==> src/rtl/com_rx_fifo_pkg.sv <==
`default_nettype none
// ============================================================================
// Module : com_rx_fifo_pkg
// Shared status-register bit positions and mode encodings for the RX FIFO.
// Rev    : 1.0
// ============================================================================
package com_rx_fifo_pkg;

   localparam int   C_AVAIL       = 0;
   localparam int   C_OVERRUN     = 1;
   localparam int   C_COUNT_LSB   = 8;
   localparam int   C_COUNT_W     = 8;

   localparam logic C_MODE_DATA   = 1'b0;
   localparam logic C_MODE_STATUS = 1'b1;

   localparam int   C_TIMEOUT_W   = 20;

endpackage
`default_nettype wire

==> src/rtl/com_fifo_mem.sv <==
`default_nettype none
// ============================================================================
// Module : com_fifo_mem
// DEPTH x 8 storage: synchronous write, asynchronous read, no reset.
// Rev    : 1.0
// ============================================================================
module com_fifo_mem #(
   parameter int DEPTH = 16,
   parameter int AW    = 4
) (
   input  logic          clk,
   input  logic          wr_en,
   input  logic [AW-1:0] wr_addr,
   input  logic [7:0]    wr_data,
   input  logic [AW-1:0] rd_addr,
   output logic [7:0]    rd_data
);

   logic [7:0] r_mem [0:DEPTH-1];

   always_ff @(posedge clk) begin
      if (wr_en) begin
         r_mem[wr_addr] <= wr_data;
      end
   end

   assign rd_data = r_mem[rd_addr];

endmodule
`default_nettype wire

==> src/rtl/com_rx_fifo.sv <==
`default_nettype none
// ============================================================================
// Module : com_rx_fifo
// UART receive FIFO with data/status read port and level interrupt.
// Optional idle-timeout interrupt enabled by macro COM_RX_TIMEOUT_EN.
// Rev    : 1.0
// ============================================================================
module com_rx_fifo
   import com_rx_fifo_pkg::*;
#(
   parameter int DEPTH          = 16,
   parameter int INT_LEVEL      = 1,
   parameter int TIMEOUT_CYCLES = 10000
) (
   input  logic        clk,
   input  logic        rst_n,
   input  logic        rxdReady_i,
   input  logic [7:0]  rxdData_i,
   input  logic        enable_i,
   input  logic        readEnable_i,
   input  logic        mode_i,
   output logic [31:0] dataLoad_o,
   output logic        int_o
);

   localparam int AW = $clog2(DEPTH);
   localparam int CW = AW + 1;

   logic [AW-1:0] r_head, r_tail;
   logic [CW-1:0] r_count, w_count_nxt;
   logic          r_overrun, w_overrun_nxt;
   logic          r_data_req_q, r_stat_req_q;
   logic          w_data_req, w_stat_req;
   logic          w_empty, w_full;
   logic          w_pop, w_push, w_drop;
   logic          w_int_nxt;
   logic [7:0]    w_head_byte;
   logic [8:0]    w_count9;
   logic [7:0]    w_count8;

   assign w_empty    = (r_count == '0);
   assign w_full     = (r_count == CW'(DEPTH));
   assign w_data_req = enable_i & readEnable_i & (mode_i == C_MODE_DATA);
   assign w_stat_req = enable_i & readEnable_i & (mode_i == C_MODE_STATUS);

   // A pop on the same edge frees a slot, so a push into a full FIFO is still taken.
   assign w_pop         = w_data_req & ~r_data_req_q & ~w_empty;
   assign w_push        = rxdReady_i & (~w_full | w_pop);
   assign w_drop        = rxdReady_i & ~w_push;
   assign w_count_nxt   = r_count + CW'(w_push) - CW'(w_pop);
   assign w_overrun_nxt = w_drop | (r_overrun & ~(w_stat_req & ~r_stat_req_q));

`ifdef COM_RX_TIMEOUT_EN
   logic [C_TIMEOUT_W-1:0] r_to_cnt, w_to_cnt_nxt;
   logic                   r_to_flag, w_to_flag_nxt;

   always_comb begin
      w_to_cnt_nxt  = r_to_cnt;
      w_to_flag_nxt = r_to_flag;
      if (w_push | w_pop) begin
         w_to_cnt_nxt  = '0;
         w_to_flag_nxt = 1'b0;
      end else if (w_empty) begin
         w_to_cnt_nxt  = '0;
      end else if (r_to_cnt != C_TIMEOUT_W'(TIMEOUT_CYCLES)) begin
         w_to_cnt_nxt = r_to_cnt + 1'b1;
         if (w_to_cnt_nxt == C_TIMEOUT_W'(TIMEOUT_CYCLES)) begin
            w_to_flag_nxt = 1'b1;
         end
      end
   end

   always_ff @(posedge clk or negedge rst_n) begin
      if (!rst_n) begin
         r_to_cnt  <= '0;
         r_to_flag <= 1'b0;
      end else begin
         r_to_cnt  <= w_to_cnt_nxt;
         r_to_flag <= w_to_flag_nxt;
      end
   end

   assign w_int_nxt = (w_count_nxt >= CW'(INT_LEVEL)) | w_to_flag_nxt;
`else
   logic w_unused_timeout;
   assign w_unused_timeout = ^C_TIMEOUT_W'(TIMEOUT_CYCLES);
   assign w_int_nxt        = (w_count_nxt >= CW'(INT_LEVEL));
`endif

   always_ff @(posedge clk or negedge rst_n) begin
      if (!rst_n) begin
         r_head       <= '0;
         r_tail       <= '0;
         r_count      <= '0;
         r_overrun    <= 1'b0;
         r_data_req_q <= 1'b0;
         r_stat_req_q <= 1'b0;
         int_o        <= 1'b0;
      end else begin
         if (w_push) r_tail <= r_tail + AW'(1);
         if (w_pop)  r_head <= r_head + AW'(1);
         r_count      <= w_count_nxt;
         r_overrun    <= w_overrun_nxt;
         r_data_req_q <= w_data_req;
         r_stat_req_q <= w_stat_req;
         int_o        <= w_int_nxt;
      end
   end

   com_fifo_mem #(
      .DEPTH   (DEPTH),
      .AW      (AW)
   ) u_mem (
      .clk     (clk),
      .wr_en   (w_push),
      .wr_addr (r_tail),
      .wr_data (rxdData_i),
      .rd_addr (r_head),
      .rd_data (w_head_byte)
   );

   // A full 256-entry FIFO saturates the 8-bit count field at 8'hFF.
   assign w_count9 = 9'(r_count);
   assign w_count8 = w_count9[8] ? 8'hFF : w_count9[7:0];

   always_comb begin
      dataLoad_o = '0;
      if (mode_i == C_MODE_STATUS) begin
         dataLoad_o[C_COUNT_LSB +: C_COUNT_W] = w_count8;
         dataLoad_o[C_OVERRUN]                = r_overrun;
         dataLoad_o[C_AVAIL]                  = ~w_empty;
      end else if (!w_empty) begin
         dataLoad_o[7:0] = w_head_byte;
      end
   end

endmodule
`default_nettype wire

==> config.mk <==
export PLATFORM = asap7
export DESIGN_NAME = com_rx_fifo
export DESIGN_NICKNAME = d
export VERILOG_FILES = /design/src/rtl/com_rx_fifo_pkg.sv /design/src/rtl/com_fifo_mem.sv /design/src/rtl/com_rx_fifo.sv
export SDC_FILE = /design/constraint.sdc
export NUM_CORES = 1
export LEC_CHECK = 0
export BUFFER_PORTS_ARGS = -buffer_cell BUFx4_ASAP7_75t_R
export CORE_AREA = 1 1 17.6 17.8
export CORNER = TC
export CTS_CLUSTER_DIAMETER = 8
export DETAILED_ROUTE_END_ITERATION = 6
export DIE_AREA = 0 0 18.6 18.8
export GPL_ROUTABILITY_DRIVEN = 0
export GPL_TIMING_DRIVEN = 0
export MAX_ROUTING_LAYER = M5
export PLACE_DENSITY = 0.69
export SLEW_MARGIN = 40
export SYNTH_ARGS = -nofsm -noshare
export SYNTH_HDL_FRONTEND = slang
export SYNTH_SLANG_ARGS = --single-unit
==> constraint.sdc <==
# times in ps, capacitances in fF
create_clock -name clk -period 431 [get_ports clk]
set_input_delay 86.2 -clock clk [delete_from_list [all_inputs] [get_ports clk]]
set_output_delay 86.2 -clock clk [all_outputs]
set_load 0.5 [all_outputs]
After elaboration in Yosys (flattened, before gate mapping):

Memories as Yosys holds them, arrays and structs flattened.
Index checks and enable logic that the tools add are counted.

* add/subtract/negate cells: 4
* order comparisons: 1
* equality and inequality tests: 1
* muxes and demuxes: 6
* bitwise logic cells: 18
* reduce and logical (&&, ||, !) cells: 1

Operator list (number)
* $and A1 B1 Y1: 9
* $add A4 B1 Y4 const B: 2
* $mux W8: 1
* $not A1 Y1: 7
* $mux W6: 1
* $add A5 B1 Y5: 1
* $eq A5 B5 Y1 const B: 1
* $ge A5 B1 Y1 const B: 1
* $logic_not A5 Y1: 1
* $mux W5: 1
* $sub A5 B1 Y5: 1
* $mux W1: 2
* $mux W2: 1
* $or A1 B1 Y1: 2

* flip-flop bits (word level): 17
* bits in writable memories: 128
* input bits: 14
* output and inout port bits: 33
* logic and storage cells: 39
* memories: 1

Memory list
* u_mem.r_mem: words 16, width 8, read ports 1, clocked after memory_dff 0, write ports 1, RTL line com_fifo_mem.sv:19 `logic [7:0] r_mem [0:DEPTH-1];`

Logic depth before layout (Yosys ltp):

Gate-level depths: netlist (run 1).

* depth in word-level cells: 9
* gate-level depth with buffers: 10
* depth with buffers taken out: 10

By module:

A second synthesis (run 1) with hierarchy kept.

* cell total of the unflattened synthesis: 818
* area, all modules: 106.507 um2

By module, submodules not included
* com_fifo_mem: times used 1, cells each 694, area each 90.454 um2
* com_rx_fifo: times used 1, cells each 124, area each 16.053 um2

Worst setup path after synthesis (run 1):

No wires, ideal clock.

* path type: input port to flip-flop
* from: input port mode_i
* to: register int_o
* library setup time: 8.1 ps
* arrival time: 374.4 ps
* data required time: 422.9 ps
* setup slack: 48.5 ps
* cell stages on the path: 10
* path through: INVx1 > AND3x1 > NAND2x1 > AO21x1 > FAx1 > INVx1 > OR4x2 > OA21x2 > XNOR2x2 > OR5x2

* longest elaborated chain between the ends: 9

RTL lines
* from (decl): RTL line com_rx_fifo.sv:21 `input logic mode_i,`
* $not A1 Y1 (*): RTL line com_rx_fifo.sv:43 `assign w_data_req = enable_i & readEnable_i & (mode_i == C_MODE_DATA);`
* $and A1 B1 Y1 (*): RTL line com_rx_fifo.sv:43
* $and A1 B1 Y1 (*) (2 in a row): RTL line com_rx_fifo.sv:47 `assign w_pop = w_data_req & ~r_data_req_q & ~w_empty;`
* $or A1 B1 Y1: RTL line com_rx_fifo.sv:48 `assign w_push = rxdReady_i & (~w_full | w_pop);`
* $and A1 B1 Y1: RTL line com_rx_fifo.sv:48
* $add A5 B1 Y5: RTL line com_rx_fifo.sv:50 `assign w_count_nxt = r_count + CW'(w_push) - CW'(w_pop);`
* $sub A5 B1 Y5 (*): RTL line com_rx_fifo.sv:50
* named net w_count_nxt[4]: RTL line com_rx_fifo.sv:30 `logic [CW-1:0] r_count, w_count_nxt;`
* $ge A5 B1 Y1 (*): RTL line com_rx_fifo.sv:87 `assign w_int_nxt = (w_count_nxt >= CW'(INT_LEVEL));`
* named net w_int_nxt: RTL line com_rx_fifo.sv:36 `logic w_int_nxt;`
* to (signal assigned): RTL line com_rx_fifo.sv:106 `int_o <= w_int_nxt;`
* to (decl): RTL line com_rx_fifo.sv:23 `output logic int_o`

The timed path passes the listed nets; every way through them passes the cells marked *.
A chain may end at the register's enable or synchronous reset.

Worst setup path in the final report (run 1):

* from: register r_head[0]
* to: output port dataLoad_o[1]

* longest elaborated chain between the ends: 3

RTL lines
* from (decl): RTL line com_rx_fifo.sv:29 `logic [AW-1:0] r_head, r_tail;`
* from (signal assigned): RTL line com_rx_fifo.sv:101 `if (w_pop) r_head <= r_head + AW'(1);`
* $mem_v2 Z16 W8
* $mux W8: RTL line com_rx_fifo.sv:132 `end else if (!w_empty) begin`
* $mux W2: RTL line com_rx_fifo.sv:128 `if (mode_i == C_MODE_STATUS) begin`
* to (decl): RTL line com_rx_fifo.sv:22 `output logic [31:0] dataLoad_o,`

No other way between the ends.

==> results_dict.tcl, run 1 <==
set metrics [dict create \
    status "finished, violations left" \
    failed_checks "setup timing" \
    max_clock_freq_mhz 2240 \
    layout-drive-gt1-share_pct 42.0 \
    dieArea_um2 350 \
    final_max_slew_viol_count 0 \
    synth_top_area_cell "DFFHQNx1" \
    p_int_mw 1.70 \
    combPwrFrac_pct 44.5 \
    core_area_um2 272 \
    synth-warning-count 1 \
    die_width_um 18.6 \
    hold_path_class "primary input to async pin" \
    dp_hpwl_um 1590 \
    initial_utilization_pct 39.6 \
    yosysTopAreaCellShare_pct 34.6 \
    rsz0062_at_grt "true" \
    die_h_um 18.8 \
    critical_path_class "register to output pin" \
    wl_per_cell_um 2.14 \
    grt_pass1_wl_um 3450 \
    p_sw_uw 773 \
    syn_to_final_growth_pct 16.6 \
    ant_nets 0 \
    netlist_instances 826 \
    drt_iter0_drc 150 \
    syn_avg_cell_area_um2 0.131 \
    clk_latency_ps 86 \
    fin_skew_ps 5.65 \
    crit-reg2reg-launch "r_count[3]" \
    route.detailed.drc 0 \
    crit_top_cell "BUFx6f" \
    switching_share_pct 31.2 \
    powerDensity_nw_per_um2 19700 \
    grt_use_total_pct 10.4 \
    worstPathCellList "BUFx6f, BUFx12f, BUFx6f, NAND2x1, OA211x2, OA33x2, AND4x1, AO21x1, BUFx4f" \
    crit_fanout 6 \
    gr-total-overflow 0 \
    finalHoldViolCount 0 \
    layout_common_cells "NAND2x1, OA21x2, DFFHQNx1" \
    worst_pin_slew_ps 79.6 \
    p_leak_nw 108 \
    antennaDiodeCount 0 \
    dr_total_vias 7431 \
    synthTopCellsByArea "DFFHQNx1, NAND2x1, OA21x2" \
    setup.worst_path.start_class "register" \
    hold_slack_ps 5.67 \
    async_flop_share_pct 11.7 \
    grt_max_degree 18 \
    final_area_um2 126 \
    finalNetCount 930 \
    cts_tree "built" \
    period_minus_slack_ps 447 \
    synth_area_um2 108 \
    cts_hold_buf 0 \
    finalSetupViolCount 8 \
    fin_ws_ps -15.7 \
    cts.clk_slew.worst_paths_ps 15 \
    synth_ff_type "DFFHQNx1" \
    cp_slowest_cell "DFFASRHQNx1" \
    pwr-share-clk_pct 19.9 \
    fin_crit_sh_pct 104 \
    cp_data_arrival_time_ps 360 \
    clk_path_buf_depth 2 \
    slew_headroom_pct 75.1 \
    ys_seq_area_share_pct 40.6 \
    wirelength_um 2250 \
    drv_cap 0 \
    ir_drop_mv 9.41 \
    pwr-share-seq_pct 35.6 \
    r2r_slack_ps 38 \
    rows 61 \
    io_buffers 27 \
    slowest_delay_ps 58 \
    fillers 1348 \
    pin_count 47 \
    grt_pass1_vias 6573 \
    cts_buffers 17 \
    ys_types 36 \
    crit_required_ps 345 \
    r2r_cells 9 \
    ys_seq_elements 145 \
    clockRootBuffer "BUFx4" \
    mostFrequentLayoutCell "NAND2x1" \
    rr_endpoint "int_o" \
    dr.pass1.iters 4 \
    htreeDepth 4 \
    place_area_um2 116 \
    cts.sinks 145 \
    vias_per_cell 7.08 \
    crit_path_end_kind "output pin" \
]
-- cell usage after synthesis, types with 2 or more instances --
library cell and number:
AND4x1 2, DFFASRHQNx1 17, BUFx2 62, XNOR2x2 10
DFFHQNx1 128, AND3x1 14, OA21x2 135, OAI21x1 2
AO211x2 16, AO21x1 7, OR2x2 2, AND2x2 5
OR5x2 2, OA211x2 66, OR3x1 34, INVx1 81
NOR2x1 7, NAND2x1 201, BUFx6f 13, OR4x1 6
-- per-layer routing --
layer  GRT usage (%)  up-vias  wire length, µm
M1                 -     2870                -
M2              19.9     4098              978
M3              15.6      415             1050
M4              1.70       48              178
M5              1.69        0               44
M6                 -        0                0
M7                 -        -                0
-- worst max-delay path, delay by kind of cell (launching register included) --
kind / cells / cell delay, ps
compound gates: 3 / 102
buf+inv: 4 / 84
flops: 1 / 58
simple gates: 2 / 29
-- registers in the layout (all words and copies together), names as in the netlist --
name,cells
r_overrun,1
r_tail,4
r_data_req_q,1
r_count,5
u_mem.r_mem,128
r_stat_req_q,1
r_head,4
int_o,1
-- power groups by stage --
stage                     Combinational, mW  Clock [mW]  Sequential [mW]
final                                  1.10       0.493            0.881
after global routing                   1.15       0.508            0.893
after CTS                              1.10       0.496            0.881
after detailed placement               1.02           0            0.893
after global placement                 1.02           0            0.893
after floorplan                       0.882           0            0.881
-- logic make-up after synthesis --
logic type,Yosys count,synth area share [%]
AOI/OAI and AO/OA,231,25.0
xor gates and xnor gates,10,1.49
adders and majority gates,1,0.189
buffers and inverters,159,9.61
DFF,145,40.6
other,2,0.0811
and+or+nand+nor,278,23.1
-- final cells by class --
class / count / area [µm²] / area share [%]
Multi-Input combinational cell: 520 / 53.7 / 42.7
Timing Repair Buffer: 36 / 4.11 / 3.27
Tap cell: 122 / 3.56 / 2.83
Clock inverter: 5 / 0.467 / 0.371
Inverter: 82 / 3.62 / 2.88
Buffer: 77 / 8.50 / 6.76
Clock buffer: 27 / 6.44 / 5.13
Tie cell: 36 / 1.57 / 1.25
Sequential cell: 145 / 43.8 / 34.8
-- per-stage QoR --
step / power, mW / setup TNS [ps] / cells / utilization (%) / worst slack [ps]
after floorplan: 1.76 / 0 / 860 / - / 48.5
after global placement: 1.91 / 0 / 1009 / 42.5 / 9.91
after detailed placement: 1.92 / 0 / 1009 / 42.5 / 9.30
after CTS: 2.47 / -98.6 / 1050 / 46.2 / -13.5
after global routing: 2.55 / -198 / 1050 / 46.2 / -27.0
final: 2.48 / -105 / 1050 / 46.2 / -15.7
-- worst max path at each step --
stage,startpoint,endpoint,slack (ps),cells past startpoint
finish,r_head[0],dataLoad_o[1],-16,9
global route,r_head[0],dataLoad_o[1],-27,9
CTS,r_head[0],dataLoad_o[1],-14,9
detailed placement,mode_i,int_o,9,11
global placement,mode_i,int_o,10,11
floorplan,mode_i,int_o,48,10
-- repair_timing --
item	4_1_cts	5_1_grt
setup buffers	6	0
pin swaps	5	1
gates resized for setup	56	3
endpoints found under the setup margin	8	8
cloned	3	0
(Power assumes the default switching activity.)
==> inputs of run 2 (changes only) <==
CORE_AREA = 1 1 17.5 17.7   (was 1 1 17.6 17.8)
DIE_AREA = 0 0 18.5 18.7   (was 0 0 18.6 18.8)
SYNTH_HIERARCHICAL = 1   (was default)
SYNTH_MINIMUM_KEEP_SIZE = 0   (was default)
clock period = 510 ps   (was 431 ps; I/O delays follow)
==> run 2 against run 1 <==
Effect of this change:
- the flow now finishes without violations
- cell area down 4.0%
- clock-buffer cell count down 4
- first-iteration DRC count up 35%
- sequential share of layout area up 1.5 points
- clock power down 27%
- critical path depth unchanged
- largest power group unchanged
- global-route usage up 0.27 points
- synthesized area down 1.2%
- largest cell class unchanged
- worst hold slack better by 15 ps
- sequential power down 12%
==> results_dict.tcl, run 2 <==
set metrics [dict create \
    synthTopCellsByArea "DFFHQNx1, NAND2x1, OA21x2" \
    crit-reg2reg-launch "r_count[3]" \
    die_h_um 18.7 \
    async_flop_share_pct 11.7 \
    netlist_instances 818 \
    fin_skew_ps 4.92 \
    htreeDepth 4 \
    wl_per_cell_um 2.25 \
    yosysMostFrequentCell "NAND2x1" \
    yosysTopAreaCellShare_pct 35.0 \
    ys_seq_elements 145 \
    core_area_um2 271 \
    finalSetupViolCount 0 \
    grt_pass1_wl_um 3480 \
    fin_crit_sh_pct 98.3 \
    slew_headroom_pct 80.7 \
    largest_reg_flops 128 \
    clk_path_buf_depth 2 \
    mostFrequentLayoutCell "NAND2x1" \
    antennaDiodeCount 0 \
    grt_pass1_vias 6479 \
    ys_types 35 \
    cts_buffers 17 \
    cp_data_arrival_time_ps 399 \
    ant_nets 0 \
    rsz0062_at_grt "true" \
    grt_max_degree 18 \
    critical_path_class "register to output pin" \
    reg_top3 "u_mem/r_mem: 128 flops, r_count: 5 flops" \
    dp_hpwl_um 1670 \
    die_width_um 18.5 \
    final_max_slew_viol_count 0 \
    largest_register "u_mem/r_mem" \
    synth_ff_type "DFFHQNx1" \
    p_leak_nw 105 \
    status "finished clean" \
    dieArea_um2 346 \
    powerDensity_nw_per_um2 17500 \
    hold_path_class "primary input to async pin" \
    ir_drop_mv 6.77 \
    crit_start "r_head[0]" \
    drv_cap 0 \
    max_clock_freq_mhz 2000 \
    dp_worst_setup_slack_ps 45.0 \
    syn_avg_cell_area_um2 0.130 \
    fillers 1354 \
    worst_pin_slew_ps 61.6 \
    syn_to_final_growth_pct 13.3 \
    wirelength_um 2320 \
    io_buffers 26 \
    synthTopCellsByCount "NAND2x1, DFFHQNx1, OA21x2" \
    dr.pass1.iters 4 \
    finalHoldViolCount 0 \
    route.detailed.drc 0 \
    r2r_cells 9 \
    crit_required_ps 408 \
    clk_latency_ps 84 \
    r2r_slack_ps 95 \
    initial_utilization_pct 39.3 \
    crit_path_end_kind "output pin" \
    cts_tree "built" \
    clockRootBuffer "BUFx4" \
    setup_tns_ps 0 \
    layout_common_cells "NAND2x1, DFFHQNx1, OA21x2" \
    drt_iter0_drc 203 \
    cts.sinks 145 \
    cp-endpoint "dataLoad_o[1]" \
    fin_ws_ps 8.76 \
    pin_count 47 \
    period_minus_slack_ps 501 \
    cts.clk_slew.worst_paths_ps 16 \
    synth-warning-count 33 \
    rows 61 \
    crit_fanout 10 \
    multiInputGateArea_um2 49.3 \
    finalNetCount 914 \
    setup.worst_path.start_class "register" \
    vias_per_cell 7.05 \
    synth_area_um2 107 \
    rr_endpoint "int_o" \
    gr-total-overflow 0 \
    synth_top_area_cell "DFFHQNx1" \
    grt_use_total_pct 10.7 \
    layout-drive-gt1-share_pct 40.5 \
    seq_area_um2 43.8 \
    dr_total_vias 7271 \
    ys_seq_area_share_pct 41.1 \
]
run 2: logic make-up (layout without fill, tap and decap cells):
logic type	Yosys count	after routing	share of synthesized area, %
compound gates	216	216	21.9
fa+ha+maj	1	1	0.192
simple gates	268	268	22.5
flops	145	145	41.1
other cells	2	36	0.0821
buf+inv	175	233	12.5
xor+xnor	11	11	1.67
run 2: report_power, final:
group	total (mW)	leakage, nW	internal, mW	switching [mW]
clock network	0.360	8.59	0.219	0.142
logic	0.975	64.3	0.562	0.413
registers	0.772	32.1	0.641	0.132
total	2.11	105	1.42	0.686
run 2: layout make-up:
| type | count | share of cell area, % |
|---|---|---|
| Multi-Input combinational cell | 496 | 40.9 |
| Sequential cell | 145 | 36.3 |
| Buffer | 87 | 7.98 |
| Clock buffer | 23 | 4.24 |
| Inverter | 88 | 3.30 |
| Tap cell | 122 | 2.95 |
| Timing Repair Buffer | 28 | 2.34 |
| Tie cell | 36 | 1.31 |
| Clock inverter | 7 | 0.737 |
run 2: timing repair:
action,4_1_cts,5_1_grt
endpoints found under the hold margin,0,0
pin swaps,0,0
hold buffers,0,0
setup endpoints to repair,8,1
resized for setup,2,12
setup buffers,2,0
run 2: worst max-delay path, stage by stage (launching register included):
cell,delay (ps)
DFFASRHQNx1,72
INVx2,17
BUFx3,26
BUFx2,30
OA211x2,44
OA33x2,38
AND2x2,23
AND3x1,16
AO21x1,22
BUFx4,25
run 2: worst min path at each step:
stage	startpoint	to	slack, ps
floorplan	u_mem/r_mem[4][5]	u_mem/r_mem[4][5]	64
global placement	u_mem/r_mem[4][1]	u_mem/r_mem[4][1]	65
detailed placement	u_mem/r_mem[4][7]	u_mem/r_mem[4][7]	65
CTS	rst_n	r_data_req_q	20
global route	rst_n	r_data_req_q	16
finish	rst_n	r_data_req_q	21
run 2: routing by layer:
layer | up-vias | GRT usage, % | share of wire, % | routed length (µm)
M7 | - | - | 0 | 0
M6 | 0 | - | 0 | 0
M5 | 0 | 2.16 | 2.3 | 54
M4 | 54 | 1.50 | 7.4 | 173
M3 | 407 | 16.3 | 48 | 1120
M2 | 3997 | 19.9 | 42 | 974
M1 | 2813 | - | - | -
run 2: per-stage QoR:
step / util [%] / area [µm²] / std cells / hold slack (ps) / power (mW)
5_1_grt: 44.5 / 121 / 1032 / 15.7 / 2.17
2_1_floorplan: - / 108 / 852 / 63.9 / 1.59
6_report: 44.5 / 121 / 1032 / 20.6 / 2.11
3_3_place_gp: 42.1 / 114 / 1000 / 65.3 / 1.73
3_5_place_dp: 42.1 / 114 / 1000 / 65.0 / 1.74
4_1_cts: 44.4 / 120 / 1032 / 19.5 / 2.10
==> inputs of run 3 (changes only) <==
ABC_AREA = 1   (was default)
CORE_AREA = 1 1 17.8 18   (was 1 1 17.5 17.7)
DIE_AREA = 0 0 18.8 19   (was 0 0 18.5 18.7)
==> run 3 against run 2 <==
Effect of this change:
- register-to-register slack got worse by 21 ps
- flip-flop and latch count unchanged
- worst hold slack improved by 0.14 ps
- via count increased by 1.4%
==> results_dict.tcl, run 3 <==
set metrics [dict create \
    status "finished clean" \
    period_minus_slack_ps 495 \
    fillers 1354 \
    wirelength_um 2540 \
    max_clock_freq_mhz 2020 \
    worst_pin_slew_ps 85.6 \
    ys_types 35 \
    synth_ff_type "DFFHQNx1" \
    route.m4.wl_um 177 \
    synthTopCellsByArea "DFFHQNx1, NAND2x1, OA21x2" \
    fin_crit_sh_pct 97.1 \
    final_max_slew_viol_count 0 \
    cts.sinks 145 \
    finalNetCount 926 \
    wl_per_cell_um 2.42 \
    htreeDepth 4 \
    finalHoldViolCount 0 \
    critical_path_class "register to output pin" \
    grt_max_degree 18 \
    drv_cap 0 \
    grt_pass1_vias 6548 \
    fin_ws_ps 14.7 \
    wl_m2_um 1100 \
    die_h_um 19 \
    crit_path_end_kind "output pin" \
    highest_layer "M5" \
    ys_seq_area_share_pct 39.3 \
    synthTopCellsByCount "NAND2x1, DFFHQNx1, OA21x2" \
    largest_reg_flops 128 \
    slew_headroom_pct 73.2 \
    core_area_um2 280 \
    grt_use_total_pct 11.5 \
    netlist_instances 830 \
    finalSetupViolCount 0 \
    hold_path_class "primary input to async pin" \
    mostFrequentLayoutCell "NAND2x1" \
    ys_seq_elements 145 \
    dp_worst_setup_slack_ps 49.5 \
    vias_per_cell 7.04 \
    dieArea_um2 357 \
    dp_hpwl_um 1780 \
    synth_top_area_cell "DFFHQNx1" \
    dr_total_vias 7375 \
    powerDensity_nw_per_um2 17200 \
    reg_top3 "u_mem/r_mem: 128 flops, r_count: 5 flops" \
    final_area_um2 125 \
    cts_buffers 17 \
    yosysTopAreaCellShare_pct 33.5 \
    ir_drop_mv 3.67 \
    layout_common_cells "NAND2x1, DFFHQNx1, OA21x2" \
    die_width_um 18.8 \
    ant_nets 0 \
    rows 62 \
    cts.clk_slew.worst_paths_ps 15 \
    initial_utilization_pct 39.7 \
    p_leak_nw 104 \
    place_area_um2 119 \
    cts_tree "built" \
    fin_skew_ps 5.39 \
    io_buffers 27 \
    layout-drive-gt1-share_pct 34.4 \
    gr-total-overflow 0 \
    drt_iter0_drc 119 \
    yosysMostFrequentCell "NAND2x1" \
    clockRootBuffer "BUFx4" \
    clk_latency_ps 84 \
    cts_hold_buf 0 \
    crit_fanout 10 \
    syn_avg_cell_area_um2 0.134 \
    syn_to_final_growth_pct 12.7 \
    m3_length_um 1220 \
    grt_pass1_wl_um 3790 \
    async_flop_share_pct 11.7 \
    antennaDiodeCount 0 \
    setup.worst_path.start_class "register" \
    largest_register "u_mem/r_mem" \
    pin_count 47 \
    synth_area_um2 111 \
    route.detailed.drc 0 \
    synth-warning-count 33 \
    clk_path_buf_depth 2 \
    rsz0062_at_grt "false" \
    dr.pass1.iters 3 \
    setup_tns_ps 0 \
    crit_required_ps 408 \
    cp_data_arrival_time_ps 393 \
]
==> run 3: cell count changes after synthesis, moves of 20 or more <==
| cell | before | now |
|---|---|---|
| AOI21x1 | 2 | 92 |
| INVx1 | 83 | 34 |
| NAND2x2 | 0 | 20 |
| OA21x2 | 98 | 121 |
| OAI21x1 | 0 | 34 |
| OA211x2 | 65 | 0 |
==> run 3: cell type report <==
class | count | area [µm²] | share of cell area, %
plain buffers | 71 | 6.88 | 5.49
clock buffers | 29 | 5.86 | 4.67
clock inverters | 3 | 0.248 | 0.198
inverters | 39 | 1.85 | 1.48
multi-input cells | 573 | 58.7 | 46.8
flip-flops and latches | 145 | 43.8 | 34.9
well taps | 124 | 3.62 | 2.88
tie cells | 36 | 1.57 | 1.26
repair buffers | 28 | 2.84 | 2.27
==> run 3: cell families after synthesis <==
family / Yosys count / synth area share (%)
buffers and inverters: 110 / 7.78
other: 2 / 0.0786
adder cells (fa/ha/maj): 1 / 0.183
AO/OA/AOI/OAI: 274 / 26.5
flip-flops: 145 / 39.3
AND/OR/NAND/NOR: 287 / 24.6
XOR/XNOR: 11 / 1.59
==> run 3: final timing paths <==
path	end	cells after the start	start	slack, ps
worst max-delay path	dataLoad_o[1]	11	r_head[1]	15
worst min-delay path	r_count[1]	1	rst_n	21
worst max register to register	int_o	14	r_count[1]	74
worst min register to register	u_mem/r_mem[10][7]	2	u_mem/r_mem[10][7]	66
max in group asynchronous	r_data_req_q	1	rst_n	468
min in group clk	r_data_req_q	2	mode_i	42
==> run 3: timing repair <==
item | in CTS | in global routing
setup endpoints to repair | 0 | 4
setup buffers | 0 | 1
resized for setup | 0 | 4
==> run 3: stage by stage <==
step	hold WS [ps]	std cells	total power [mW]	util [%]
3_3_place_gp	65.0	1015	1.78	42.5
4_1_cts	18.8	1047	2.16	44.7
5_1_grt	16.2	1048	2.23	44.7
2_1_floorplan	63.6	864	1.62	-
6_report	20.8	1048	2.16	44.7
3_5_place_dp	65.1	1015	1.78	42.5
==> run 3: critical path: stages, from the launching register on <==
cell         delay, ps
DFFASRHQNx1         68
INVx1               15
BUFx3               27
INVx4               20
BUFx2               40
AO21x1              30
OAI21x1             14
NAND2x1             12
NAND2x1             14
AND3x1              25
AO21x1              17
BUFx4               23
==> run 3: power by group <==
part / leakage, nW / switching [mW] / internal (mW) / total (mW)
registers: 31.9 / 0.126 / 0.621 / 0.746
clock network: 9.00 / 0.136 / 0.239 / 0.375
logic: 62.6 / 0.560 / 0.478 / 1.04
total: 104 / 0.822 / 1.34 / 2.16
==> run 3: metal layers <==
metal,GRT usage (%),vias to the layer above
M1,-,2818
M2,22.1,4142
M3,17.3,376
M4,1.79,39
M5,1.94,0
M6,-,0
M7,-,-
